[src/rtl/riscv_main_decoder_pkg.sv]
// Shared encodings for the RV32I main decoder: opcodes, ALU codes, operand/size/writeback
// selects, and the control bundle the decoder builds before driving its ports.
package riscv_main_decoder_pkg;

    localparam int ALU_CODE_WIDTH = 5;

    localparam logic [4:0] OPCODE_LOAD     = 5'b00000;
    localparam logic [4:0] OPCODE_MISC_MEM = 5'b00011;
    localparam logic [4:0] OPCODE_OP_IMM   = 5'b00100;
    localparam logic [4:0] OPCODE_AUIPC    = 5'b00101;
    localparam logic [4:0] OPCODE_STORE    = 5'b01000;
    localparam logic [4:0] OPCODE_OP       = 5'b01100;
    localparam logic [4:0] OPCODE_LUI      = 5'b01101;
    localparam logic [4:0] OPCODE_BRANCH   = 5'b11000;
    localparam logic [4:0] OPCODE_JALR     = 5'b11001;
    localparam logic [4:0] OPCODE_JAL      = 5'b11011;
    localparam logic [4:0] OPCODE_SYSTEM   = 5'b11100;

    localparam logic [1:0] OPCODE_TYPE_32BIT = 2'b11;

    localparam logic [6:0] FUNC7_BASE = 7'h00;
    localparam logic [6:0] FUNC7_ALT  = 7'h20;

    localparam logic [ALU_CODE_WIDTH-1:0] ALU_ADD  = 5'b00000;
    localparam logic [ALU_CODE_WIDTH-1:0] ALU_SLL  = 5'b00001;
    localparam logic [ALU_CODE_WIDTH-1:0] ALU_SLTS = 5'b00010;
    localparam logic [ALU_CODE_WIDTH-1:0] ALU_SLTU = 5'b00011;
    localparam logic [ALU_CODE_WIDTH-1:0] ALU_XOR  = 5'b00100;
    localparam logic [ALU_CODE_WIDTH-1:0] ALU_SRL  = 5'b00101;
    localparam logic [ALU_CODE_WIDTH-1:0] ALU_OR   = 5'b00110;
    localparam logic [ALU_CODE_WIDTH-1:0] ALU_AND  = 5'b00111;
    localparam logic [ALU_CODE_WIDTH-1:0] ALU_SUB  = 5'b01000;
    localparam logic [ALU_CODE_WIDTH-1:0] ALU_SRA  = 5'b01101;
    localparam logic [ALU_CODE_WIDTH-1:0] ALU_EQ   = 5'b11000;
    localparam logic [ALU_CODE_WIDTH-1:0] ALU_NE   = 5'b11001;
    localparam logic [ALU_CODE_WIDTH-1:0] ALU_LTS  = 5'b11100;
    localparam logic [ALU_CODE_WIDTH-1:0] ALU_GES  = 5'b11101;
    localparam logic [ALU_CODE_WIDTH-1:0] ALU_LTU  = 5'b11110;
    localparam logic [ALU_CODE_WIDTH-1:0] ALU_GEU  = 5'b11111;

    localparam logic [1:0] TYPE_A_RD1  = 2'd0;
    localparam logic [1:0] TYPE_A_PC   = 2'd1;
    localparam logic [1:0] TYPE_A_ZERO = 2'd2;

    localparam logic [2:0] TYPE_B_RD2     = 3'd0;
    localparam logic [2:0] TYPE_B_IMM_I   = 3'd1;
    localparam logic [2:0] TYPE_B_IMM_U   = 3'd2;
    localparam logic [2:0] TYPE_B_IMM_S   = 3'd3;
    localparam logic [2:0] TYPE_B_PC_INCR = 3'd4;

    localparam logic [2:0] DATA_SIZE_BYTE  = 3'd0;
    localparam logic [2:0] DATA_SIZE_HALF  = 3'd1;
    localparam logic [2:0] DATA_SIZE_WORD  = 3'd2;
    localparam logic [2:0] DATA_SIZE_UBYTE = 3'd4;
    localparam logic [2:0] DATA_SIZE_UHALF = 3'd5;

    localparam logic WRITEBACK_RESULT = 1'b0;
    localparam logic WRITEBACK_DATA   = 1'b1;

    typedef struct packed {
        logic [1:0]                operandA;
        logic [2:0]                operandB;
        logic [ALU_CODE_WIDTH-1:0] aluOp;
        logic                      memReq;
        logic                      memWe;
        logic [2:0]                memSize;
        logic                      rfWe;
        logic                      wbType;
        logic                      branch;
        logic                      jal;
        logic                      jalr;
    } ctrl_t;

    // The control word every instruction starts from, and the one illegal decodes collapse to.
    function automatic ctrl_t defaultCtrl();
        ctrl_t c;
        c.operandA = TYPE_A_RD1;
        c.operandB = TYPE_B_IMM_I;
        c.aluOp    = ALU_ADD;
        c.memReq   = 1'b0;
        c.memWe    = 1'b0;
        c.memSize  = DATA_SIZE_WORD;
        c.rfWe     = 1'b0;
        c.wbType   = WRITEBACK_RESULT;
        c.branch   = 1'b0;
        c.jal      = 1'b0;
        c.jalr     = 1'b0;
        return c;
    endfunction

endpackage

[src/rtl/riscv_main_decoder_alu_op_decoder.sv]
// Maps (opcode, func3, func7) to an ALU code and flags func3/func7 encodings that are
// reserved for the given opcode. Opcode validity itself is judged by the parent.
module alu_op_decoder
    import riscv_main_decoder_pkg::*;
(
    input  logic [4:0]                opcode,
    input  logic [2:0]                func3,
    input  logic [6:0]                func7,
    output logic [ALU_CODE_WIDTH-1:0] aluOp,
    output logic                      fieldIllegal
);

    always_comb begin
        // NOTE: both outputs are assigned before the case so no branch can infer a latch.
        aluOp        = ALU_ADD;
        fieldIllegal = 1'b0;
        case (opcode)
            OPCODE_OP_IMM: begin
                case (func3)
                    3'd0: aluOp = ALU_ADD;
                    3'd1: begin
                        aluOp        = ALU_SLL;
                        fieldIllegal = (func7 != FUNC7_BASE);
                    end
                    3'd2: aluOp = ALU_SLTS;
                    3'd3: aluOp = ALU_SLTU;
                    3'd4: aluOp = ALU_XOR;
                    3'd5: begin
                        if (func7 == FUNC7_BASE)     aluOp = ALU_SRL;
                        else if (func7 == FUNC7_ALT) aluOp = ALU_SRA;
                        else                         fieldIllegal = 1'b1;
                    end
                    3'd6: aluOp = ALU_OR;
                    3'd7: aluOp = ALU_AND;
                endcase
            end
            OPCODE_OP: begin
                if (func7 == FUNC7_BASE) begin
                    case (func3)
                        3'd0: aluOp = ALU_ADD;
                        3'd1: aluOp = ALU_SLL;
                        3'd2: aluOp = ALU_SLTS;
                        3'd3: aluOp = ALU_SLTU;
                        3'd4: aluOp = ALU_XOR;
                        3'd5: aluOp = ALU_SRL;
                        3'd6: aluOp = ALU_OR;
                        3'd7: aluOp = ALU_AND;
                    endcase
                end else if (func7 == FUNC7_ALT && func3 == 3'd0) begin
                    aluOp = ALU_SUB;
                end else if (func7 == FUNC7_ALT && func3 == 3'd5) begin
                    aluOp = ALU_SRA;
                end else begin
                    fieldIllegal = 1'b1;
                end
            end
            OPCODE_BRANCH: begin
                case (func3)
                    3'd0: aluOp = ALU_EQ;
                    3'd1: aluOp = ALU_NE;
                    3'd4: aluOp = ALU_LTS;
                    3'd5: aluOp = ALU_GES;
                    3'd6: aluOp = ALU_LTU;
                    3'd7: aluOp = ALU_GEU;
                    default: fieldIllegal = 1'b1;
                endcase
            end
            // Loads have no size encoding for func3 3, 6 or 7; stores only go up to a word.
            OPCODE_LOAD:  fieldIllegal = (func3 == 3'd3) || (func3 == 3'd6) || (func3 == 3'd7);
            OPCODE_STORE: fieldIllegal = (func3 > 3'd2);
            OPCODE_JALR:  fieldIllegal = (func3 != 3'd0);
            default: ;
        endcase
    end

endmodule

[src/rtl/riscv_main_decoder.sv]
// RV32I main decoder: combinational datapath controls from the opcode fields, plus a sticky
// flag recording that an illegal instruction has been decoded since the last reset.
module riscv_main_decoder
    import riscv_main_decoder_pkg::*;
#(
    parameter int ALU_OP_WIDTH = ALU_CODE_WIDTH
) (
    input  logic                    clk,
    input  logic                    rst_n,
    input  logic [1:0]              opcode_type,
    input  logic [4:0]              opcode,
    input  logic [2:0]              func3,
    input  logic [6:0]              func7,
    output logic [1:0]              operand_A_type,
    output logic [2:0]              operand_B_type,
    output logic [ALU_OP_WIDTH-1:0] alu_operation,
    output logic                    memory_require,
    output logic                    memory_write_enable,
    output logic [2:0]              memory_size,
    output logic                    reg_file_write_enable,
    output logic                    reg_file_write_data_type,
    output logic                    illegal_flag,
    output logic                    branch_flag,
    output logic                    jal_flag,
    output logic                    jalr_flag,
    output logic                    illegal_seen
);

    logic [ALU_CODE_WIDTH-1:0] fieldAluOp;
    logic                      fieldIllegal;
    logic                      opcodeKnown;
    logic                      isIllegal;
    ctrl_t                     ctrl;

    alu_op_decoder aluOpDecoder (
        .opcode       (opcode),
        .func3        (func3),
        .func7        (func7),
        .aluOp        (fieldAluOp),
        .fieldIllegal (fieldIllegal)
    );

    always_comb begin
        ctrl        = defaultCtrl();
        opcodeKnown = 1'b1;
        case (opcode)
            OPCODE_LOAD: begin
                ctrl.memReq  = 1'b1;
                ctrl.memSize = func3;
                ctrl.rfWe    = 1'b1;
                ctrl.wbType  = WRITEBACK_DATA;
            end
            OPCODE_STORE: begin
                ctrl.operandB = TYPE_B_IMM_S;
                ctrl.memReq   = 1'b1;
                ctrl.memWe    = 1'b1;
                ctrl.memSize  = func3;
            end
            OPCODE_OP_IMM: begin
                ctrl.aluOp = fieldAluOp;
                ctrl.rfWe  = 1'b1;
            end
            OPCODE_OP: begin
                ctrl.operandB = TYPE_B_RD2;
                ctrl.aluOp    = fieldAluOp;
                ctrl.rfWe     = 1'b1;
            end
            OPCODE_LUI: begin
                ctrl.operandA = TYPE_A_ZERO;
                ctrl.operandB = TYPE_B_IMM_U;
                ctrl.rfWe     = 1'b1;
            end
            OPCODE_AUIPC: begin
                ctrl.operandA = TYPE_A_PC;
                ctrl.operandB = TYPE_B_IMM_U;
                ctrl.rfWe     = 1'b1;
            end
            OPCODE_BRANCH: begin
                ctrl.operandB = TYPE_B_RD2;
                ctrl.aluOp    = fieldAluOp;
                ctrl.branch   = 1'b1;
            end
            OPCODE_JAL: begin
                ctrl.operandA = TYPE_A_PC;
                ctrl.operandB = TYPE_B_PC_INCR;
                ctrl.rfWe     = 1'b1;
                ctrl.jal      = 1'b1;
            end
            OPCODE_JALR: begin
                ctrl.operandA = TYPE_A_PC;
                ctrl.operandB = TYPE_B_PC_INCR;
                ctrl.rfWe     = 1'b1;
                ctrl.jalr     = 1'b1;
            end
            OPCODE_MISC_MEM, OPCODE_SYSTEM: ;
            default: opcodeKnown = 1'b0;
        endcase

        isIllegal = (opcode_type != OPCODE_TYPE_32BIT) || !opcodeKnown || fieldIllegal;
        // An illegal instruction must not touch architectural state, so it gets a clean control word.
        if (isIllegal) begin
            ctrl = defaultCtrl();
        end
    end

    assign operand_A_type           = ctrl.operandA;
    assign operand_B_type           = ctrl.operandB;
    assign alu_operation            = ALU_OP_WIDTH'(ctrl.aluOp);
    assign memory_require           = ctrl.memReq;
    assign memory_write_enable      = ctrl.memWe;
    assign memory_size              = ctrl.memSize;
    assign reg_file_write_enable    = ctrl.rfWe;
    assign reg_file_write_data_type = ctrl.wbType;
    assign branch_flag              = ctrl.branch;
    assign jal_flag                 = ctrl.jal;
    assign jalr_flag                = ctrl.jalr;
    assign illegal_flag             = isIllegal;

    always_ff @(posedge clk or negedge rst_n) begin
        // NOTE: non-blocking assignment so this behaves as a flop whatever order blocks evaluate in.
        if (!rst_n) begin
            illegal_seen <= 1'b0;
        end else if (isIllegal) begin
            illegal_seen <= 1'b1;
        end
    end

endmodule

[config.mk]
export PLATFORM = ihp-sg13g2
export DESIGN_NAME = riscv_main_decoder
export DESIGN_NICKNAME = d
export VERILOG_FILES = /design/src/rtl/riscv_main_decoder_pkg.sv /design/src/rtl/riscv_main_decoder_alu_op_decoder.sv /design/src/rtl/riscv_main_decoder.sv
export SDC_FILE = /design/constraint.sdc
export NUM_CORES = 1
export LEC_CHECK = 0
export BUFFER_PORTS_ARGS = -buffer_cell sg13g2_buf_1
export CAP_MARGIN = 20
export CORE_AREA = 18 18 81 84
export CTS_BUF_LIST = sg13g2_buf_2 sg13g2_buf_4 sg13g2_buf_8
export DETAILED_ROUTE_END_ITERATION = 8
export DIE_AREA = 0 0 99 102
export SYNTH_ARGS = -nofsm -noshare
export SYNTH_HDL_FRONTEND = slang
export SYNTH_SLANG_ARGS = --single-unit
[constraint.sdc]
create_clock -name clk -period 1.55 [get_ports clk]
set_input_delay 0.2325 -clock clk [delete_from_list [all_inputs] [get_ports clk]]
set_output_delay 0.2325 -clock clk [all_outputs]
set_load 0.005 [all_outputs]
# ---- Word level (Yosys, flattened, before mapping)
# Memory sizes are Yosys's and may differ from the RTL's.
# Cells that the tools add are included.
dict set report op_classes {
  magnitude_cmp 1
  eq_ne 19
  n_mux 29
  n_reduce_logical 21
}
# cell n
set ops {}
lappend ops {{$pmux 5 s8} 1}
lappend ops {{$pmux 5 s6} 1}
lappend ops {{$eq 5x5->1 const B} 4}
lappend ops {{$mux 20} 1}
lappend ops {{$mux 5} 4}
lappend ops {{$eq 5x4->1 const B} 3}
lappend ops {{$pmux 5 s3} 1}
lappend ops {{$mux 1} 14}
lappend ops {{$eq 3x3->1 const B} 4}
lappend ops {{$pmux 3 s4} 1}
lappend ops {{$reduce_or 11->1} 1}
lappend ops {{$eq 5x3->1 const B} 2}
lappend ops {{$mux 4} 2}
lappend ops {{$reduce_or 2->1} 4}
lappend ops {{$eq 7x6->1 const B} 1}
lappend ops {{$logic_not 7->1} 1}
lappend ops {{$reduce_bool 7->1} 1}
lappend ops {{$reduce_or 7->1} 1}
lappend ops {{$eq 3x2->1 const B} 2}
lappend ops {{$pmux 1 s6} 1}
lappend ops {{$reduce_or 3->1} 2}
lappend ops {{$reduce_or 6->1} 1}
lappend ops {{$eq 5x2->1 const B} 1}
lappend ops {{$logic_not 5->1} 1}
lappend ops {{11 further kinds} 15}
dict set report word_totals {
  ff_bits 1
  rom_bits 24
  inputBits 19
  out_inout_bits 22
  elab_cells 72
  memories 1
}
# memory depth width read_ports rd_clocked_by_memory_dff write_ports line_no
set mem_list {}
lappend mem_list {{(name not given)} 8 3 1 0 0 riscv_main_decoder_alu_op_decoder.sv:39} ;# case (func3)

# ---- Longest topological paths before layout
# Gate-level depths: netlist of the first run.
dict set report logic_depth {
  depth_word 8
  mapped_depth 8
  ltp_nobuf 5
}

# ---- By module
# From an unflattened synthesis of the first run, not the netlist that was laid out.
dict set report unflattened {
  hier_cells 116
  hier_area_um2 1142.8
}
# mod instances cells_each area_per_inst_um2 seq_area_each_um2
set by_module_without_submodules {}
lappend by_module_without_submodules {riscv_main_decoder 1 66 653.0 49.0}
lappend by_module_without_submodules {alu_op_decoder 1 50 489.8 0.0}

# ---- Worst setup path before layout of the first run
# No wires, ideal clock.
dict set report synth_timing {
  path_type {input to output}
  start {in func7[0]}
  end {out alu_operation[4]}
  t_arrival_ns 1.143
  setup_slack_ns 0.174
  cell_stages 7
  n_path_buf 2
  path_cell_list {nor4_2 nand2_1 a221oi_1 nand4_1 buf_4 nor3_1 buf_1}
}
dict set report synth_between {
  elab_chain_cells 8
}
# element line_no
set synth_rtl {}
lappend synth_rtl {{from (decl)} riscv_main_decoder.sv:13} ;# input logic [6:0] func7,
lappend synth_rtl {{$eq 7x6->1} {riscv_main_decoder_alu_op_decoder.sv:30, riscv_main_decoder_alu_op_decoder.sv:49, riscv_main_decoder_alu_op_decoder.sv:51}}
lappend synth_rtl {{$logic_and 1x1->1} riscv_main_decoder_alu_op_decoder.sv:51} ;# end else if (func7 == FUNC7_ALT && func3 == 3'd5) begin
lappend synth_rtl {{$mux 1} riscv_main_decoder_alu_op_decoder.sv:51}
lappend synth_rtl {{$mux 1} riscv_main_decoder_alu_op_decoder.sv:49} ;# end else if (func7 == FUNC7_ALT && func3 == 3'd0) begin
lappend synth_rtl {{$mux 1} riscv_main_decoder_alu_op_decoder.sv:38} ;# if (func7 == FUNC7_BASE) begin
lappend synth_rtl {{$pmux 1 s6} riscv_main_decoder_alu_op_decoder.sv:17} ;# case (opcode)
lappend synth_rtl {{$logic_or 1x1->1} riscv_main_decoder.sv:99} ;# isIllegal = (opcode_type != OPCODE_TYPE_32BIT) || !opcodeKnown || fieldIllegal;
lappend synth_rtl {{$mux 20 (*)} riscv_main_decoder.sv:101} ;# if (isIllegal) begin
lappend synth_rtl {{to (decl)} riscv_main_decoder.sv:16} ;# output logic [ALU_OP_WIDTH-1:0] alu_operation,
# Every way passes the cells marked *; elsewhere a longest branch is shown, timed or not.

# ---- Final worst setup path of the first run
dict set report layout_timing {
  start {in opcode[4]}
  end {out branch_flag}
}
dict set report layout_between {
  elab_chain_cells 7
}
# element line_no
set layout_rtl {}
lappend layout_rtl {{from (decl)} riscv_main_decoder.sv:11} ;# input logic [4:0] opcode,
lappend layout_rtl {{$eq 5x5->1 (tied with other cells)} riscv_main_decoder.sv:46} ;# case (opcode)
lappend layout_rtl {{$reduce_or 11->1 (no line)} n/a}
lappend layout_rtl {{$mux 1} riscv_main_decoder.sv:46}
lappend layout_rtl {{$logic_not 1->1} riscv_main_decoder.sv:99}
lappend layout_rtl {{$logic_or 1x1->1 (2 in series)} riscv_main_decoder.sv:99}
lappend layout_rtl {{$mux 20 (*)} riscv_main_decoder.sv:101}
lappend layout_rtl {{to (decl)} riscv_main_decoder.sv:23} ;# output logic branch_flag,
# Marks and branches as above.

==> results of run 1 <==
## synthesized netlist by cell type
cell and instances:
nor2_1 17, nand2_1 10, nand2b_1 9, nor3_1 9, o21ai_1 9, or2_1 7, a21oi_1 6, inv_1 6
nand3b_1 3, nand4_1 3, nor4_1 3, nor4_2 3, buf_1 2, buf_2 2, buf_4 2, nor2b_1 2
or3_1 2, a21o_1 1, a221oi_1 1, a22oi_1 1, and2_1 1, buf_8 1, dfrbpq_1 1, mux2_1 1
nand2b_2 1, nand3_1 1, or4_1 1, xnor2_1 1
## worst max-delay path: cells and delay by family
kind,cells,cell delay (ps)
and+or+nand+nor,4,500
buffers and inverters,4,450
AOI/OAI and AO/OA,1,110
## final cells by class
class	instances	area, sq um	area share
flip-flops and latches	1	49.0	0.0295
repair buffers	71	648	0.390
multi-input cells	92	931	0.561
inverters	6	32.7	0.0197
## power groups by stage
stage	clock (mW)	combinational, mW	sequential (mW)
global route	0	0.114	0.0314
CTS	0	0.0876	0.0314
detailed placement	0	0.0873	0.0314
global placement	0	0.0869	0.0314
floorplan	0	0.0520	0.0314
## logic make-up after synthesis
group	count (synthesis)	share of synthesized area
buf+inv	13	0.112
simple gates	72	0.646
compound gates	18	0.165
flops	1	0.0464
xor+xnor	1	0.0137
mux	1	0.0172
## timing repair
action / CTS / global route
gates resized for setup: 0 / 28
pin swaps: 1 / 6
setup endpoints to repair: 5 / 19
setup buffers: 0 / 7
hold buffers: 0 / 0
## through the flow
| stage | instances | utilization | hold WS [ps] | setup slack [ps] |
|---|---|---|---|---|
| finish | 170 | 0.414 | 296 | 16.3 |
| global route | 170 | 0.414 | 317 | -97.0 |
| CTS | 163 | 0.363 | 302 | 0.469 |
| detailed placement | 163 | 0.363 | 301 | -14.1 |
| global placement | 163 | 0.363 | 302 | -0.692 |
| floorplan | 106 | - | 295 | 174 |
## routing by layer
| layer | up-vias | part of all wire |
|---|---|---|
| Metal3 | 13 | 0.46 |
| Metal1 | 494 | - |
| Metal5 | - | 0 |
| Metal4 | 0 | 0.0088 |
| Metal2 | 401 | 0.53 |
## path summary, 6_finish.rpt
path	startpoint	to	slack, ps	cells past startpoint
setup / recovery	opcode[4]	branch_flag	20	9
hold / removal	illegal_seen	illegal_seen	300	1
setup reg to reg	illegal_seen	illegal_seen	1170	1
hold reg to reg	illegal_seen	illegal_seen	300	1
max in group asynchronous	rst_n	illegal_seen	1140	1
min in group asynchronous	rst_n	illegal_seen	390	1
==> results.json, run 1 <==
{
  "critPathMaxStageDelay_ps": 180,
  "critPathMostFrequentCell": "buf_1",
  "drc_errors": 0,
  "synth_cell_types": 28,
  "critical_path_arrival_ps": 1300,
  "gr-total-overflow": 0,
  "grt.busiest_layer": "Metal2",
  "io_buffers": 40,
  "crit_path_end_kind": "primary output",
  "wl_metal3_um": 1570,
  "ant_nets": 0,
  "tightestPinTransition_ps": 190,
  "p_int_uw": 81.8,
  "setup_viol": 0,
  "finalSetupTns_ps": 0,
  "syn2layout_area_growth_pct": 57.2,
  "clk_transition_reported_paths_ps": 0,
  "top_power_group": "combinational logic",
  "placed_area_sq_um": 1460,
  "synth_top_area_cell": "nor2_1",
  "drv_fanout": 0,
  "p_leak_nw": 146,
  "hp-class": "reg -> reg",
  "wl_metal2_um": 1800,
  "grt_pass1_vias": 914,
  "grt_pass1_wl_um": 5130,
  "fin_crit_sh": 0.990,
  "routed_wl_um": 3390,
  "p_sw_uw": 53.3,
  "dieArea_sq_um": 10100,
  "num_io_pins": 41,
  "grt_max_degree": 9,
  "largest_reg_flops": 1,
  "num_rows": 17,
  "reg.largest.list": "illegal_seen x1",
  "final_cell_mix": "buf_1, nor2_1, buf_2",
  "n_fill_cell": 303,
  "vias": 908,
  "tap_cells": 0,
  "die_w_um": 99,
  "nets": 191,
  "initial_utilization": 0.263,
  "dr.pass1.iters": 4,
  "metal4_usage": 0,
  "fmax_ghz": 0.652,
  "grtUsagemetal2": 0.105,
  "netlist_area_sq_um": 1060,
  "p_seq_uw": 31.4,
  "gp_congestion": 0.527,
  "netSwitchingFraction": 0.394,
  "outcome": "completed",
  "ys_ff_latch": 1,
  "synth_area_leaders": "nor2_1, nand2b_1, nor3_1",
  "use_metal3": 0.0710,
  "path_max_fanout": 8,
  "antenna_found_initial": 0,
  "period_needed_ps": 1530,
  "ir_drop_mv": 0.575,
  "syn_nets": 125,
  "clock_skew_ps": 0,
  "powerDensity_nw_per_um2": 81.5,
  "seq_power_share": 0.232,
  "crit_type": "in -> out",
  "relSlewSlack": 0.924,
  "post-route-cell-area_sq_um": 1660,
  "viasPerCell": 5.34,
  "cpMaxStageDelayCell": "nand4_1",
  "wire_per_inst_um": 19.9,
  "hold_viol": 0,
  "core_area_sq_um": 4010,
  "power.total_uw": 135,
  "comb-power_uw": 104,
  "final_layout_size_suffix_gt1_frac": 0.182,
  "final-max-slew-violation-count": 0,
  "die_h_um": 102,
  "combPwrFrac": 0.767,
  "ys_warn_count": 1,
  "cp.required_ps": 1320,
  "crit_chain": "buf_1 -> or2_1 -> buf_1 -> nor4_1 -> a22oi_1 -> nand4_1 -> buf_8 -> nor3_1 -> buf_1",
  "antenna_cells": 0,
  "drv_cap": 0,
  "synth.top_cell.area_share": 0.117,
  "layout_commonest_cell": "buf_1",
  "drtIter0Drc": 72,
  "crit_path_start_kind": "input pin",
  "regMostFlops": "illegal_seen",
  "dr_wl_metal4_um": 30,
  "yosysSeqAreaShare": 0.0464,
  "grt_use_total": 0.0433,
  "avgSynthCellArea_sq_um": 9.96,
  "syn_inst": 106,
  "rsz0062_at_grt": "true",
  "clock_latency_ps": 0,
  "dp_hpwl_um": 2840
}
(Power assumes the default switching activity.)
==> run 2: changes to the inputs <==
--- a/config.mk
+++ b/config.mk
@@ -5,7 +5,7 @@
 export SDC_FILE = /design/constraint.sdc
 export NUM_CORES = 1
 export LEC_CHECK = 0
-export BUFFER_PORTS_ARGS = -buffer_cell sg13g2_buf_1
+export BUFFER_PORTS_ARGS = -buffer_cell sg13g2_buf_2
 export CAP_MARGIN = 20
 export CORE_AREA = 18 18 81 84
 export CTS_BUF_LIST = sg13g2_buf_2 sg13g2_buf_4 sg13g2_buf_8
==> run 2 against run 1 <==
  * Sequential share of layout area hardly changed
  * Register-to-register slack barely moved
  * Fmax grew 2.7%
  * Via count rose by 3.6%
  * Final cell count is 4.1% lower
  * Sequential power barely moved
  * Hold slack better by 2.7 ps
  * Routed wire length grew 5.4%
  * Core utilization is 0.36 points lower
  * Setup slack better by 40 ps
  * Die area unchanged
  * Flip-flop and latch count unchanged
  * Critical path type unchanged
  * Critical endpoint is now alu_operation[4]
  * Largest cell class unchanged
  * Largest power group unchanged
  * Highest routed layer unchanged
==> results.json, run 2 (synthesis gave the netlist of run 1 again) <==
{
  "fin_crit_sh": 0.964,
  "io_buffers": 40,
  "cts_hold_buffers": 0,
  "period_needed_ps": 1490,
  "hold_end": "illegal_seen",
  "min_from": "illegal_seen",
  "syn2layout_area_growth_pct": 55.8,
  "antenna_cells": 0,
  "ant_nets": 0,
  "clk_transition_reported_paths_ps": 0,
  "p_sw_uw": 54.6,
  "crit_type": "in -> out",
  "pre_cts_ws_ps": -2.65,
  "initial_utilization": 0.263,
  "cpMaxStageDelayCell": "nand4_1",
  "dp_hpwl_um": 2970,
  "final_layout_size_suffix_gt1_frac": 0.344,
  "fmax_ghz": 0.669,
  "drv_fanout": 0,
  "outcome": "completed",
  "dr_wl_metal4_um": 201,
  "final-max-slew-violation-count": 0,
  "layout_commonest_cell": "buf_2",
  "tightestPinTransition_ps": 182,
  "crit_path_start_kind": "input pin",
  "regMostFlops": "illegal_seen",
  "combPwrFrac": 0.775,
  "largest_reg_flops": 1,
  "drtIter0Drc": 111,
  "dr.pass1.iters": 4,
  "tap_cells": 0,
  "gr-total-overflow": 0,
  "setup_viol": 0,
  "vias": 941,
  "grt_max_degree": 9,
  "r2r-start": "illegal_seen",
  "comb-power_uw": 109,
  "reg2regPathDepth": 1,
  "p_seq_uw": 31.4,
  "top_power_group": "combinational logic",
  "num_io_pins": 41,
  "crit_chain": "buf_2 -> or2_1 -> buf_4 -> nor4_2 -> a22oi_1 -> nand4_1 -> buf_4 -> nor3_1 -> buf_2",
  "p_leak_nw": 153,
  "gp_congestion": 0.518,
  "dieArea_sq_um": 10100,
  "grt_pass1_wl_um": 5660,
  "grt_pass1_vias": 901,
  "drv_cap": 0,
  "final_cells": 163,
  "hold_viol": 0,
  "r2r-end": "illegal_seen",
  "nets": 184,
  "place_inst": 154,
  "drc_errors": 0,
  "grt_use_total": 0.0475,
  "wl_metal2_um": 1810,
  "critical_path_arrival_ps": 1260,
  "netSwitchingFraction": 0.389,
  "routed_wl_um": 3570,
  "final_cell_mix": "buf_2, nor2_1, buf_1",
  "worstSetupStartpoint": "opcode[4]",
  "viasPerCell": 5.77,
  "path_max_fanout": 7,
  "relSlewSlack": 0.927,
  "critPathMaxStageDelay_ps": 160,
  "reg.largest.list": "illegal_seen x1",
  "fin_ws_ps": 56.0,
  "hold_depth": 1,
  "wire_per_inst_um": 21.9,
  "cp.required_ps": 1320,
  "antenna_found_initial": 0,
  "r2r_slack_ps": 1170,
  "clock_skew_ps": 0,
  "die_h_um": 102,
  "holdWs_ps": 298,
  "num_rows": 17,
  "ir_drop_mv": 0.510,
  "wl_metal3_um": 1560,
  "p_int_uw": 85.6,
  "seq_power_share": 0.224,
  "die_w_um": 99,
  "core_area_sq_um": 4010,
  "critPathBufInv": 4,
  "powerDensity_nw_per_um2": 85.3,
  "clock_latency_ps": 0,
  "critPathTopFamily": "simple AND/OR/NAND/NOR gates",
  "hp-class": "reg -> reg",
  "crit_path_end_kind": "primary output"
}
[run 2: cell count changes in the layout (fill, tap and decap cells not counted), moves of 2 or more]
| cell | before | now |
|---|---|---|
| buf_2 | 16 | 39 |
| nor4_1 | 3 | 1 |
| nor4_2 | 3 | 5 |
| nor3_1 | 4 | 9 |
| nor3_2 | 5 | 0 |
| buf_4 | 0 | 4 |
| buf_1 | 50 | 16 |
[run 2: metrics by stage]
step                      utilization  instance area (sq um)  TNS (ps)  total power [mW]
after global placement          0.364                   1460         0             0.118
after floorplan                     -                   1060         0            0.0834
after global routing            0.410                   1650      -196             0.152
final                           0.410                   1650         0             0.140
after CTS                       0.368                   1480         0             0.122
after detailed placement        0.364                   1460     -2.65             0.121
[run 2: worst max-delay path by stage]
stage,endpoint,slack [ps],cells after the start
2_1_floorplan,alu_operation[4],170,7
3_5_place_dp,memory_size[0],-3,10
5_1_grt,memory_size[1],-30,10
3_3_place_gp,branch_flag,50,8
6_report,alu_operation[4],60,9
4_1_cts,operand_B_type[0],3,10
[run 2: routing by layer]
metal	GRT usage	share of wire
Metal5	0	0
Metal4	0	0.056
Metal3	0.0699	0.44
Metal2	0.126	0.51
[run 2: cell type report]
| class | instances | area [sq um] |
|---|---|---|
| fill | 285 | 2360 |
| sequential | 1 | 49.0 |
| timing repair buffer | 64 | 646 |
| inverter | 6 | 32.7 |
| multi-input combinational | 92 | 918 |
[run 2: power groups by stage]
stage | Sequential, mW | Combinational [mW] | Clock, mW
floorplan | 0.0314 | 0.0520 | 0
global placement | 0.0314 | 0.0867 | 0
detailed placement | 0.0314 | 0.0892 | 0
CTS | 0.0314 | 0.0907 | 0
global route | 0.0314 | 0.120 | 0
[run 2: what timing repair did]
item / 4_1_cts / 5_1_grt
pin swaps: 0 / 5
setup endpoints to repair: 4 / 17
resized for setup: 0 / 13
setup buffers: 1 / 8
==> run 3: changes to the inputs <==
==> constraint.sdc (replaced) <==
create_clock -name clk -period 1.84 [get_ports clk]
set_input_delay 0.276 -clock clk [delete_from_list [all_inputs] [get_ports clk]]
set_output_delay 0.276 -clock clk [all_outputs]
set_load 0.005 [all_outputs]
==> run 3 against run 2 <==
  * Register-to-register slack better by 290 ps
  * Combinational power shrank 33%
  * Flip-flop and latch count unchanged
  * Global-route usage down 0.17 points
  * Cell area fell by 13%
  * Die area unchanged
  * Final cell count down 7.4%
  * First-iteration DRC count shrank 55%
  * Critical endpoint is now jalr_flag
==> results.json, run 3 (synthesis gave the netlist of run 1 again) <==
{
  "outcome": "completed",
  "rsz0062_at_grt": "false",
  "io_buffers": 40,
  "cp.required_ps": 1560,
  "regMostFlops": "illegal_seen",
  "drv_fanout": 0,
  "p_leak_nw": 161,
  "viasPerCell": 5.53,
  "die_h_um": 102,
  "nets": 172,
  "fin_ws_ps": 154,
  "drtIter0Drc": 50,
  "seq_power_share": 0.265,
  "grt_use_total": 0.0458,
  "syn2layout_area_growth_pct": 35.1,
  "ir_drop_mv": 0.504,
  "final_layout_size_suffix_gt1_frac": 0.305,
  "grt_pass1_wl_um": 5420,
  "drv_cap": 0,
  "wire_per_inst_um": 21.5,
  "reg.largest.list": "illegal_seen x1",
  "period_needed_ps": 1690,
  "gp_congestion": 0.530,
  "post_cts_resized": 0,
  "crit_path_start_kind": "input pin",
  "hold_viol": 0,
  "final-max-slew-violation-count": 0,
  "powerDensity_nw_per_um2": 70.0,
  "routed_wl_um": 3240,
  "ant_nets": 0,
  "die_w_um": 99,
  "clock_skew_ps": 0,
  "grt_pass1_vias": 863,
  "setup_viol": 0,
  "num_rows": 17,
  "crit_path_end_kind": "primary output",
  "tap_cells": 0,
  "placed_area_sq_um": 1420,
  "layout_commonest_cell": "buf_2",
  "vias": 835,
  "initial_utilization": 0.263,
  "min_from": "illegal_seen",
  "clock_latency_ps": 0,
  "num_io_pins": 41,
  "r2r-end": "illegal_seen",
  "fin_crit_sh": 0.916,
  "tightestPinTransition_ps": 163,
  "cts_setup_buffers": 0,
  "netSwitchingFraction": 0.413,
  "r2r_slack_ps": 1460,
  "final_cell_mix": "buf_2, nor2_1, buf_1",
  "core_area_sq_um": 4010,
  "r2r-start": "illegal_seen",
  "top_power_group": "combinational logic",
  "p_seq_uw": 26.5,
  "grt_max_degree": 9,
  "critical_path_arrival_ps": 1410,
  "drc_errors": 0,
  "pre_cts_ws_ps": 131,
  "fmax_ghz": 0.593,
  "p_sw_uw": 41.3,
  "post-route-cell-area_sq_um": 1430,
  "clk_transition_reported_paths_ps": 0,
  "finalSetupTns_ps": 0,
  "antenna_found_initial": 0,
  "combPwrFrac": 0.734,
  "comb-power_uw": 73.3,
  "dp_hpwl_um": 2900,
  "relSlewSlack": 0.935,
  "largest_reg_flops": 1,
  "dieArea_sq_um": 10100,
  "hold_depth": 1,
  "reg2regPathDepth": 1,
  "antenna_cells": 0,
  "hp-class": "reg -> reg",
  "holdWs_ps": 298,
  "path_max_fanout": 8,
  "dr.pass1.iters": 4,
  "crit_type": "in -> out",
  "p_int_uw": 58.4,
  "hold_end": "illegal_seen",
  "gr-total-overflow": 0,
  "cts_hold_buffers": 0
}
## run 3: cell count changes in the layout (fill, tap and decap cells not counted), moves of 2 or more
cell / delta
buf_4: -4
nor4_2: -2
buf_2: +2
buf_1: -5
buf_8: -5
nor4_1: +2
## run 3: cell type report
class | instances | area (sq um)
Fill cell | 305 | 2580
Multi-Input combinational cell | 92 | 893
Timing Repair Buffer | 52 | 452
Inverter | 6 | 32.7
Sequential cell | 1 | 49.0
## run 3: metal layers
| metal | wire length, um | global-route usage | vias up |
|---|---|---|---|
| Metal1 | - | - | 457 |
| Metal4 | 56 | 0 | 0 |
| Metal2 | 1760 | 0.119 | 360 |
| Metal5 | 0 | 0 | - |
| Metal3 | 1430 | 0.0691 | 18 |
## run 3: critical path: stages
cell and delay [ps]:
buf_2 60, nor4_2 170, nand2_2 100, a221oi_1 140, nand4_1 160, buf_2 150, buf_1 150, nor3_1 100
buf_2 100
## run 3: power groups by stage
stage / clock, mW / combinational (mW) / sequential, mW
floorplan: 0 / 0.0438 / 0.0265
detailed placement: 0 / 0.0725 / 0.0265
CTS: 0 / 0.0728 / 0.0265
global route: 0 / 0.0828 / 0.0265
global placement: 0 / 0.0701 / 0.0265
## run 3: worst max path at each step
stage | startpoint | end | depth (start not counted)
2_1_floorplan | func7[0] | alu_operation[4] | 7
3_3_place_gp | func7[0] | jal_flag | 9
3_5_place_dp | func7[0] | jalr_flag | 9
4_1_cts | func7[0] | jalr_flag | 9
5_1_grt | func7[1] | jal_flag | 9
6_report | func7[0] | jalr_flag | 9
## run 3: through the flow
stage	total power [mW]	std cells	util
finish	0.0999	151	0.356
global route	0.109	151	0.356
CTS	0.0993	151	0.355
detailed placement	0.0990	151	0.355
global placement	0.0966	151	0.355
floorplan	0.0702	106	-
